<file path="src/rtl/uart_arb_pkg.sv">
// Shared types and helpers for the UART TX arbiter.
// Latency: n/a (declarations and a combinational helper only).
// Backpressure: n/a.
package uart_arb_pkg;

    localparam int ByteW = 8;

    typedef enum logic {
        ArbIdle   = 1'b0,
        ArbLocked = 1'b1
    } arb_state_e;

    // Scan valid from ptr upward, wrapping at n with an explicit compare.
    // Returns the first valid index; when nothing is valid, returns ptr.
    function automatic int rr_next(input int ptr, input logic [7:0] valid, input int n);
        int   idx;
        logic found;
        rr_next = ptr;
        idx     = ptr;
        found   = 1'b0;
        for (int i = 0; i < 8; i++) begin
            if (i < n) begin
                if (!found && valid[idx[2:0]]) begin
                    rr_next = idx;
                    found   = 1'b1;
                end
                idx = (idx == n - 1) ? 0 : idx + 1;
            end
        end
    endfunction

endpackage

</file>
<file path="src/rtl/uart_arb_rr_pick.sv">
// Round-robin pick: first valid requester at or above ptr, wrapping.
// Latency: purely combinational.
// Backpressure: none; the caller decides when the pick is taken.
module uart_arb_rr_pick
    import uart_arb_pkg::*;
#(
    parameter int NumReq = 4,
    localparam int IdxW = $clog2(NumReq)
) (
    input  logic [IdxW-1:0]   ptr_i,
    input  logic [NumReq-1:0] valid_i,
    output logic [IdxW-1:0]   idx_o,
    output logic              any_o
);

    // Rotate-and-encode expressed as a bounded wrap-around scan.
    always_comb begin
        any_o = |valid_i;
        idx_o = IdxW'(rr_next(32'(ptr_i), 8'(valid_i), NumReq));
    end

endmodule

</file>
<file path="src/rtl/uart_tx_arb.sv">
// Packet-locking round-robin arbiter feeding one UART TX byte stream.
// Latency: grant one cycle after request; byte appears one cycle after transfer.
// Backpressure: owner ready = stage empty or downstream ready; stage reloads with no bubble.
module uart_tx_arb
    import uart_arb_pkg::*;
#(
    parameter int NumReq   = 4,
    parameter int MaxBurst = 16
) (
    input  logic                    clk_i,
    input  logic                    rst_ni,
    input  logic [NumReq-1:0]       req_valid_i,
    input  logic [NumReq*ByteW-1:0] req_data_i,
    input  logic [NumReq-1:0]       req_last_i,
    output logic [NumReq-1:0]       req_ready_o,
    output logic                    tx_valid_o,
    output logic [ByteW-1:0]        tx_data_o,
    input  logic                    tx_ready_i,
    output logic [NumReq-1:0]       grant_o,
    output logic                    busy_o
);

    localparam int IdxW = $clog2(NumReq);
    localparam int CntW = $clog2(MaxBurst + 1);

    arb_state_e       state_q, state_d;
    logic [IdxW-1:0]  owner_q, owner_d;
    logic [IdxW-1:0]  ptr_q, ptr_d;
    logic [CntW-1:0]  cnt_q, cnt_d;
    logic             tx_valid_q, tx_valid_d;
    logic [ByteW-1:0] tx_data_q, tx_data_d;

    logic [IdxW-1:0]  pick_idx;
    logic             pick_any;
    logic             own_valid;
    logic             own_last;
    logic [ByteW-1:0] own_data;
    logic             stage_free;
    logic             xfer;
    logic [CntW-1:0]  cnt_inc;

    uart_arb_rr_pick #(
        .NumReq (NumReq)
    ) u_pick (
        .ptr_i   (ptr_q),
        .valid_i (req_valid_i),
        .idx_o   (pick_idx),
        .any_o   (pick_any)
    );

    // Select the current owner's byte, valid and last flag.
    always_comb begin
        own_valid = 1'b0;
        own_last  = 1'b0;
        own_data  = '0;
        for (int k = 0; k < NumReq; k++) begin
            if (owner_q == IdxW'(k)) begin
                own_valid = req_valid_i[k];
                own_last  = req_last_i[k];
                own_data  = req_data_i[k*ByteW +: ByteW];
            end
        end
    end

    // Owner-only ready and one-hot grant; both are zero while idle.
    always_comb begin
        stage_free  = !tx_valid_q || tx_ready_i;
        req_ready_o = '0;
        grant_o     = '0;
        if (state_q == ArbLocked) begin
            for (int k = 0; k < NumReq; k++) begin
                if (owner_q == IdxW'(k)) begin
                    grant_o[k]     = 1'b1;
                    req_ready_o[k] = stage_free;
                end
            end
        end
        xfer       = (state_q == ArbLocked) && own_valid && stage_free;
        busy_o     = (state_q == ArbLocked);
        tx_valid_o = tx_valid_q;
        tx_data_o  = tx_data_q;
    end

    // Next-state: arbitration, burst counting, release, and the output stage.
    always_comb begin
        state_d    = state_q;
        owner_d    = owner_q;
        ptr_d      = ptr_q;
        cnt_d      = cnt_q;
        tx_valid_d = tx_valid_q;
        tx_data_d  = tx_data_q;
        cnt_inc    = cnt_q + CntW'(1);

        case (state_q)
            ArbIdle: begin
                if (pick_any) begin
                    owner_d = pick_idx;
                    cnt_d   = '0;
                    state_d = ArbLocked;
                end
            end
            ArbLocked: begin
                if (xfer) begin
                    cnt_d = cnt_inc;
                    // Last byte and burst cap in the same transfer are one release.
                    if (own_last || (cnt_inc == CntW'(MaxBurst))) begin
                        state_d = ArbIdle;
                        ptr_d   = (owner_q == IdxW'(NumReq - 1)) ? '0 : owner_q + IdxW'(1);
                    end
                end
            end
            default: state_d = ArbIdle;
        endcase

        if (xfer) begin
            tx_valid_d = 1'b1;
            tx_data_d  = own_data;
        end else if (tx_ready_i) begin
            tx_valid_d = 1'b0;
        end
    end

    // All state registers; reset discards any byte held in the stage.
    always_ff @(posedge clk_i or negedge rst_ni) begin
        if (!rst_ni) begin
            state_q    <= ArbIdle;
            owner_q    <= '0;
            ptr_q      <= '0;
            cnt_q      <= '0;
            tx_valid_q <= 1'b0;
            tx_data_q  <= '0;
        end else begin
            state_q    <= state_d;
            owner_q    <= owner_d;
            ptr_q      <= ptr_d;
            cnt_q      <= cnt_d;
            tx_valid_q <= tx_valid_d;
            tx_data_q  <= tx_data_d;
        end
    end

endmodule

</file>
<file path="config.mk">
export PLATFORM = asap7
export DESIGN_NAME = uart_tx_arb
export DESIGN_NICKNAME = d
export VERILOG_FILES = /design/src/rtl/uart_arb_pkg.sv /design/src/rtl/uart_arb_rr_pick.sv /design/src/rtl/uart_tx_arb.sv
export SDC_FILE = /design/constraint.sdc
export NUM_CORES = 1
export LEC_CHECK = 0
export BUFFER_PORTS_ARGS = -buffer_cell BUFx2_ASAP7_75t_R
export CORE_MARGIN = 1
export CORE_UTILIZATION = 40
export CORNER = TC
export CTS_CLUSTER_DIAMETER = 10
export CTS_CLUSTER_SIZE = 40
export DETAILED_ROUTE_END_ITERATION = 8
export PLACE_DENSITY = 0.67
export SYNTH_ARGS = -nofsm -noshare
export SYNTH_HDL_FRONTEND = slang
export SYNTH_SLANG_ARGS = --single-unit
</file>
<file path="constraint.sdc">
# times in ps, capacitances in fF
create_clock -name clk_i -period 730 [get_ports clk_i]
set_input_delay 146 -clock clk_i [delete_from_list [all_inputs] [get_ports clk_i]]
set_output_delay 146 -clock clk_i [all_outputs]
set_load 1 [all_outputs]
</file>
==> results of run 1 <==
==> logic make-up after synthesis <==
kind of cell	after synthesis
flops	19
xor+xnor	1
buf+inv	51
simple gates	56
other cells	1
compound gates	50
==> cells in the mapped netlist <==
master	count	area, um2
OAI22x1	1	0.1458
NOR2x1	3	0.2624
OR2x2	4	0.3499
INVx1	39	1.706
NAND2x1	23	2.012
OR4x1	2	0.2041
OR3x1	10	0.8748
BUFx6f	4	0.5832
AOI211x1	1	0.1750
AO221x1	1	0.1458
INVx2	1	0.05832
OA22x2	1	0.1458
AO32x1	2	0.2333
OA21x2	4	0.4082
OAI21x1	10	1.166
AOI21x1	4	0.4666
TIEHIx1	1	0.04374
BUFx2	7	0.5103
XNOR2x2	1	0.1604
OR5x1	1	0.1166
DFFASRHQNx1	19	7.203
OA211x2	20	2.333
AND2x2	2	0.1750
AO22x1	2	0.2624
AND3x1	11	0.9623
AOI22x1	1	0.1458
AO21x1	3	0.2624
==> critical path, cell delays in order, from the launching register on <==
cell,delay (ps)
DFFASRHQNx1,129
BUFx3,67
OR3x1,40
OR2x2,25
INVx1,8
BUFx2,18
==> layout make-up <==
class	count	share of cell area (%)
multi-input combinational	107	40.66
inverter	40	6.516
tap	52	5.600
sequential	19	26.60
timing repair buffer	61	16.48
tie	19	3.069
clock buffer	4	1.077
==> layout by cell type, fill, tap and decap left out, types with 2 or more instances in the layout <==
master	n
BUFx2	64
INVx1	39
NAND2x1	23
OA211x2	20
DFFASRHQNx1	19
TIEHIx1	19
AND3x1	11
OAI21x1	10
OR3x1	10
OR2x2	4
OA21x2	4
AOI21x1	4
NOR2x1	3
AO21x1	3
OR4x1	2
AO22x1	2
AO32x1	2
AND2x2	2
==> state kept, by name, summed over array words and instances (netlist names) <==
signal      flops
tx_data_o       8
cnt_q           5
owner_q         2
ptr_q           2
busy_o          1
tx_valid_o      1
==> stage by stage <==
stage	total power [mW]	cells	worst slack [ps]	area [um2]
finish	0.2153	302	241.6	27.08
global route	0.2255	302	231.4	27.08
CTS	0.2167	302	246.9	27.08
global placement	0.2020	298	294.7	26.78
floorplan	0.1847	196	380.3	21.90
detailed placement	0.2026	298	292.1	26.78
==> power by group through the flow <==
| stage | clock (mW) | sequential (mW) | combinational [mW] |
|---|---|---|---|
| 6_report | 0.0150 | 0.0713 | 0.129 |
| 2_1_floorplan | 0 | 0.0615 | 0.123 |
| 3_5_place_dp | 0 | 0.0726 | 0.130 |
| 3_3_place_gp | 0 | 0.0724 | 0.130 |
| 4_1_cts | 0.0151 | 0.0715 | 0.130 |
| 5_1_grt | 0.0159 | 0.0731 | 0.137 |
==> worst max-delay path by stage <==
stage / from / endpoint / cells past startpoint
floorplan: tx_ready_i / req_ready_o[0] / 3
global placement: req_valid_i[0] / cnt_q[1] / 6
detailed placement: req_valid_i[0] / cnt_q[1] / 6
CTS: owner_q[0] / req_ready_o[3] / 5
global route: owner_q[0] / req_ready_o[3] / 5
finish: owner_q[0] / req_ready_o[3] / 5
==> routing by layer <==
layer / vias up / track usage [%] / routed length, um
M1: 716 / - / -
M2: 926 / 14.00 / 163
M3: 107 / 12.63 / 214
M4: 39 / 1.747 / 36
M5: 0 / 3.895 / 35
M6: 0 / 0 / 0
M7: - / 0 / 0
==> results.py, run 1 <==
metrics = {
    "status": {
        "status": "complete, no violations",
    },
    "global_routing": {
        "overflow": 0,
        "grt_pass1_wl_um": 731,
        "grt_pass1_vias": 1772,
        "grt_use_total_pct": 6.572,
        "grt_max_degree": 26,
    },
    "clock_network": {
        "clock_sinks": 19,
        "clockBufferDepth": 2,
        "cts_buffers": 3,
        "clk_pin_slew_ps": 34,
        "clk_latency_ps": 46,
        "cts_hold_buffers": 0,
        "cts_tree": "done",
        "cts_root_buffer": "BUFx2",
        "post-cts-setup-buffers": 0,
        "htree_levels": 1,
        "cts-resized-gates": 0,
    },
    "synthesis": {
        "avgSynthCellArea_um2": 0.1186,
        "synth_comb_area_leader": "compound AO/OA/AOI/OAI gates",
        "ys_seq_area_share_pct": 34.12,
        "synth_compound_area_share_pct": 27.90,
        "ys_warn_count": 1,
        "synth_cells": 178,
        "synth-xor-area-share_pct": 0.7597,
        "synth-seq-cells": 19,
        "synth_fa_ha_area_share_pct": 0,
        "synth_cell_types": 27,
        "syn_area_um2": 21.11,
        "yosys.area_share.simple_pct": 23.48,
    },
    "finish": {
        "layout.nets": 294,
        "fillers": 320,
        "syn_to_final_growth_pct": 28.25,
        "antennaDiodeCount": 0,
        "multi_input_area_um2": 11.01,
        "final_util_pct": 53.30,
        "seqCellArea_um2": 7.203,
        "layout-drive-gt1-share_pct": 39.20,
    },
    "timing": {
        "rsz0062_at_grt": "false",
        "tns_ps": 0,
        "timing.final.crit_share_pct": 66.91,
        "post-route-min-period_ps": 488.4,
        "slew_violations": 0,
        "whs_ps": 54.35,
        "max_freq_mhz": 2047,
        "hold_viol": 0,
        "slew_headroom_pct": 44.82,
        "tightest_slew_ps": 176.6,
        "setup_viol": 0,
        "fin_worst_skew_ps": 4.473,
    },
    "critical_path": {
        "worstSetupStartpointType": "register",
        "r2r_slack_ps": 295,
        "path_class": "reg -> out",
        "cp_max_fo": 25,
        "reg2reg_depth": 5,
        "reg2reg_to": "cnt_q[1]",
        "crit_required_ps": 584,
        "crit_path_end_kind": "output port",
        "arrival_ps": 342,
        "r2r-start": "owner_q[0]",
    },
    "floorplanning": {
        "die_w_um": 9.264,
        "core-area_um2": 50.80,
        "die_y_um": 9.264,
        "dieArea_um2": 85.82,
        "start_util_pct": 41.56,
        "ioPinCount": 61,
        "core.rowCount": 26,
    },
    "routing": {
        "viasPerCell": 5.921,
        "ant_nets": 0,
        "drc": 0,
        "vias": 1788,
        "routedWlPerCell_um": 1.490,
        "wl_um": 450,
        "dr.pass1.iters": 3,
        "drt_iter0_drc": 41,
    },
    "pwr": {
        "leakagePower_nw": 17.72,
        "ir_drop_v": 0.001788,
        "power_frac_comb_pct": 59.9,
        "seqPwrFrac_pct": 33.1,
        "power-per-cell-area_nw_per_um2": 7950,
        "p_switching_mw": 0.09371,
        "clockPowerShare_pct": 7.0,
        "p_int_mw": 0.1215,
        "swShare_pct": 43.54,
    },
    "min_path": {
        "hp-class": "reg -> reg",
        "whs_endpoint": "tx_data_o[1]",
        "holdPathStages": 1,
        "hold_start": "tx_data_o[1]",
    },
    "place": {
        "dpl.hpwl_um": 362,
        "io_buffers": 60,
        "gp_congestion": 0.5252,
    },
    "job": {
        "maxCapViolations": 0,
    },
}
(Power assumes the default switching activity.)
==> run 2, diff against run 1 <==
PLACE_DENSITY = 0.7   (was 0.67)
clock period = 415 ps   (was 730 ps; I/O delays follow)
==> results.py, run 2 (synthesized netlist as in run 1, its figures left out) <==
metrics = {
    "floorplanning": {
        "ioPinCount": 61,
        "core.rowCount": 26,
        "start_util_pct": 41.56,
        "die_y_um": 9.264,
        "dieArea_um2": 85.82,
        "die_w_um": 9.264,
        "core-area_um2": 50.80,
    },
    "pwr": {
        "ir_drop_v": 0.002448,
        "power-per-cell-area_nw_per_um2": 14070,
        "leakagePower_nw": 18.06,
    },
    "critical_path": {
        "worst_path_largest_cell_delay_ps": 103,
        "cp_slowest_cell": "OR5x1",
        "cp_max_fo": 19,
        "crit_path_end_kind": "register",
        "path_class": "reg -> reg",
        "arrival_ps": 387,
        "crit_path_cell_trace": "INVx1 > AND3x1 > OR5x1 > INVx2 > AO32x1",
        "worstSetupStartpointType": "register",
        "crit_family": "simple AND/OR/NAND/NOR gates",
        "crit_required_ps": 443,
        "path_buf_inv": 2,
    },
    "routing": {
        "routedWlPerCell_um": 1.492,
        "vias": 1795,
        "ant_nets": 0,
        "drc": 0,
        "wl_um": 455,
        "drt_iter0_drc": 35,
        "viasPerCell": 5.885,
        "dr.pass1.iters": 3,
    },
    "clock_network": {
        "clockBufferDepth": 2,
        "clk_latency_ps": 46,
        "cts-resized-gates": 0,
        "post-cts-setup-buffers": 0,
        "cts_tree": "done",
        "cts_buffers": 3,
        "cts_hold_buffers": 0,
        "cts_root_buffer": "BUFx2",
        "clk_pin_slew_ps": 34,
        "clock_sinks": 19,
        "htree_levels": 1,
    },
    "global_routing": {
        "grt_max_degree": 28,
        "overflow": 0,
        "grt_pass1_vias": 1701,
        "grt_use_total_pct": 6.628,
        "grt_pass1_wl_um": 743,
    },
    "finish": {
        "largest_reg_flops": 8,
        "syn_to_final_growth_pct": 29.49,
        "mostFrequentLayoutCell": "BUFx2",
        "antennaDiodeCount": 0,
        "layout.nets": 297,
        "fin_area_um2": 27.34,
        "layout-drive-gt1-share_pct": 39.92,
        "layout_common_cells": "64 x BUFx2, 39 x INVx1, 23 x NAND2x1",
    },
    "timing": {
        "rsz0062_at_grt": "false",
        "setup_viol": 0,
        "slew_headroom_pct": 52.93,
        "slew_violations": 0,
        "timing.final.crit_share_pct": 86.32,
        "post-route-min-period_ps": 358.2,
        "hold_viol": 0,
        "tightest_slew_ps": 150.6,
        "fin_worst_skew_ps": 4.911,
        "max_freq_mhz": 2792,
        "tns_ps": 0,
    },
    "job": {
        "maxCapViolations": 0,
    },
    "place": {
        "dpl-instance-area_um2": 27.05,
        "gp_congestion": 0.5026,
        "io_buffers": 60,
        "dpl.hpwl_um": 368.8,
    },
    "status": {
        "status": "complete, no violations",
    },
    "min_path": {
        "hp-class": "in -> async",
    },
}
run 2: cell types whose count changed in the layout (fill, tap and decap cells not counted), sizes merged:
cell,previous run,this run
BUF,65,68
run 2: report_power, final:
| part | switching [mW] | internal [mW] | leakage [nW] | total (mW) |
|---|---|---|---|---|
| clock network | 0.0166 | 0.00986 | 0.273 | 0.0264 |
| registers | 0.0270 | 0.0868 | 3.27 | 0.114 |
| logic | 0.124 | 0.121 | 14.5 | 0.245 |
run 2: cell type report:
type / count / area (um2)
Clock buffer: 4 / 0.2916
Fill cell: 308 / 23.46
Inverter: 40 / 1.764
Multi-Input combinational cell: 107 / 11.01
Sequential cell: 19 / 7.203
Tap cell: 52 / 1.516
Tie cell: 19 / 0.8311
Timing Repair Buffer: 64 / 4.724
run 2: metal layers:
layer	routed length [um]	global-route usage, %	part of all wire (%)
M2	170	14.59	37
M3	211	12.55	46
M4	46	2.314	10
M5	26	3.057	5.7
M6	0	0	0
M7	0	0	0
run 2: worst paths after layout:
path	slack, ps	depth (start not counted)	from	endpoint
min in group clk_i	54	1	tx_data_o[6]	tx_data_o[6]
max in group asynchronous	348	1	rst_ni	tx_data_o[0]
setup reg to reg	57	5	owner_q[0]	cnt_q[1]
setup / recovery	57	5	owner_q[0]	cnt_q[1]
hold / removal	41	1	rst_ni	cnt_q[4]
hold reg to reg	54	1	tx_data_o[6]	tx_data_o[6]
run 2: per-stage QoR:
stage	util, %	std cells	total power [mW]	setup slack (ps)	hold WS, ps
finish	53.82	305	0.3848	56.79	41.03
global route	53.82	305	0.4037	43.52	40.67
CTS	53.82	305	0.3886	55.68	40.67
detailed placement	53.24	301	0.3629	42.48	56.33
global placement	53.24	301	0.3609	47.14	56.03
floorplan	-	196	0.3248	135.2	54.75
==> run 3, diff against run 2 <==
CTS_BUF_LIST = BUFx8_ASAP7_75t_R   (was default)
==> results.py, run 3 (synthesized netlist as in run 1, its figures left out) <==
metrics = {
    "clock_network": {
        "cts_hold_buffers": 0,
        "clock_sinks": 19,
        "clockBufferDepth": 2,
        "clk_latency_ps": 44,
        "cts-resized-gates": 0,
        "cts_root_buffer": "BUFx8",
        "cts_buffers": 3,
        "cts_tree": "done",
        "post-cts-setup-buffers": 0,
        "clk_pin_slew_ps": 15,
        "htree_levels": 1,
    },
    "finish": {
        "antennaDiodeCount": 0,
        "final_util_pct": 54.36,
        "layout.nets": 297,
        "mostFrequentLayoutCell": "BUFx2",
        "syn_to_final_growth_pct": 30.80,
        "layout_common_cells": "60 x BUFx2, 40 x INVx1, 23 x NAND2x1",
        "layout-drive-gt1-share_pct": 39.53,
        "instances_no_fill": 305,
        "largest_reg_flops": 8,
    },
    "routing": {
        "dr_wl_m3_um": 207,
        "drt_iter0_drc": 37,
        "drt-m2-wl_um": 177,
        "drc": 0,
        "routedWlPerCell_um": 1.489,
        "wl_um": 454,
        "ant_nets": 0,
        "viasPerCell": 5.885,
        "highest_layer": "M5",
        "vias": 1795,
        "route.m4.wl_um": 42,
        "dr.pass1.iters": 3,
    },
    "pwr": {
        "power_frac_comb_pct": 60.9,
        "ir_drop_v": 0.002994,
        "p_int_mw": 0.2332,
        "leakagePower_nw": 18.53,
        "swShare_pct": 41.93,
        "p_switching_mw": 0.1684,
        "clockPowerShare_pct": 10.6,
        "seqPwrFrac_pct": 28.5,
        "power-per-cell-area_nw_per_um2": 14540,
    },
    "critical_path": {
        "path_class": "reg -> reg",
        "worstSetupStartpointType": "register",
        "crit_path_end_kind": "register",
        "crit_path_cell_trace": "INVx1 > AND3x1 > OR5x1 > INVx2 > AO32x1",
        "worst-path-stages": 5,
        "cp_max_fo": 19,
        "arrival_ps": 378,
        "worst_path_largest_cell_delay_ps": 104,
        "cp_slowest_cell": "OR5x1",
        "crit_family": "simple AND/OR/NAND/NOR gates",
        "path_buf_inv": 2,
        "crit_required_ps": 442,
        "reg2reg_depth": 5,
    },
    "timing": {
        "setup_viol": 0,
        "tns_ps": 0,
        "tightest_slew_ps": 151.1,
        "fin_worst_skew_ps": 1.854,
        "max_freq_mhz": 2845,
        "slew_violations": 0,
        "timing.final.crit_share_pct": 84.69,
        "rsz0062_at_grt": "false",
        "hold_viol": 0,
        "slew_headroom_pct": 52.77,
        "whs_ps": 48.49,
        "post-route-min-period_ps": 351.4,
    },
    "place": {
        "gp_congestion": 0.5026,
        "dpl.hpwl_um": 368.8,
        "io_buffers": 60,
        "dp_cells": 301,
    },
    "floorplanning": {
        "ioPinCount": 61,
        "core.rowCount": 26,
        "dieArea_um2": 85.82,
        "die_w_um": 9.264,
        "start_util_pct": 41.56,
        "core-area_um2": 50.80,
        "die_y_um": 9.264,
    },
    "global_routing": {
        "grt_max_degree": 28,
        "overflow": 0,
        "grt_pass1_vias": 1709,
        "grt_use_total_pct": 6.620,
        "grt_pass1_wl_um": 744,
    },
    "status": {
        "status": "complete, no violations",
    },
    "min_path": {
        "hp-class": "in -> async",
    },
    "job": {
        "maxCapViolations": 0,
    },
}
-- run 3: changes by cell type in the layout (fill, tap and decap cells not counted), sizes merged --
cell,delta
INV,+1
BUF,-1
-- run 3: layout make-up --
| cell class | instances | area, um2 |
|---|---|---|
| Timing Repair Buffer | 64 | 4.724 |
| Inverter | 40 | 1.764 |
| Sequential cell | 19 | 7.203 |
| Tap cell | 52 | 1.516 |
| Clock buffer | 3 | 0.5249 |
| Tie cell | 19 | 0.8311 |
| Multi-Input combinational cell | 107 | 11.01 |
| Clock inverter | 1 | 0.04374 |
| Fill cell | 306 | 23.18 |
-- run 3: final timing paths --
check / from / to / slack [ps]
max in group asynchronous: rst_ni / tx_data_o[1] / 346
setup / recovery: owner_q[0] / cnt_q[1] / 64
hold / removal: rst_ni / cnt_q[4] / 48
setup reg to reg: owner_q[0] / cnt_q[1] / 64
min in group clk_i: tx_data_o[1] / tx_data_o[1] / 56
hold reg to reg: tx_data_o[1] / tx_data_o[1] / 56
-- run 3: worst reg2reg max path: cells and delay by family, from the launching register on --
| kind | cells | stage delay (ps) |
|---|---|---|
| buf+inv | 2 | 93 |
| flops | 1 | 76 |
| simple gates | 2 | 127 |
| compound gates | 1 | 37 |
-- run 3: per-stage QoR --
stage | instance area (um2) | setup WS (ps) | power, mW
floorplan | 21.90 | 135.2 | 0.3248
global placement | 27.05 | 47.14 | 0.3609
detailed placement | 27.05 | 42.48 | 0.3629
CTS | 27.61 | 62.99 | 0.4051
global route | 27.61 | 48.61 | 0.4207
finish | 27.61 | 63.55 | 0.4016
-- run 3: metal layers --
layer / track usage [%] / vias up
M6: 0 / 0
M3: 12.63 / 101
M5: 3.057 / 0
M2: 14.46 / 934
M1: - / 722
M7: 0 / -
M4: 2.314 / 38
-- run 3: power groups by stage --
| stage | Clock [mW] | Sequential, mW | Combinational, mW |
|---|---|---|---|
| 3_3_place_gp | 0 | 0.116 | 0.245 |
| 3_5_place_dp | 0 | 0.116 | 0.247 |
| 5_1_grt | 0.0448 | 0.117 | 0.259 |
| 6_report | 0.0426 | 0.114 | 0.245 |
| 2_1_floorplan | 0 | 0.108 | 0.217 |
| 4_1_cts | 0.0430 | 0.115 | 0.248 |
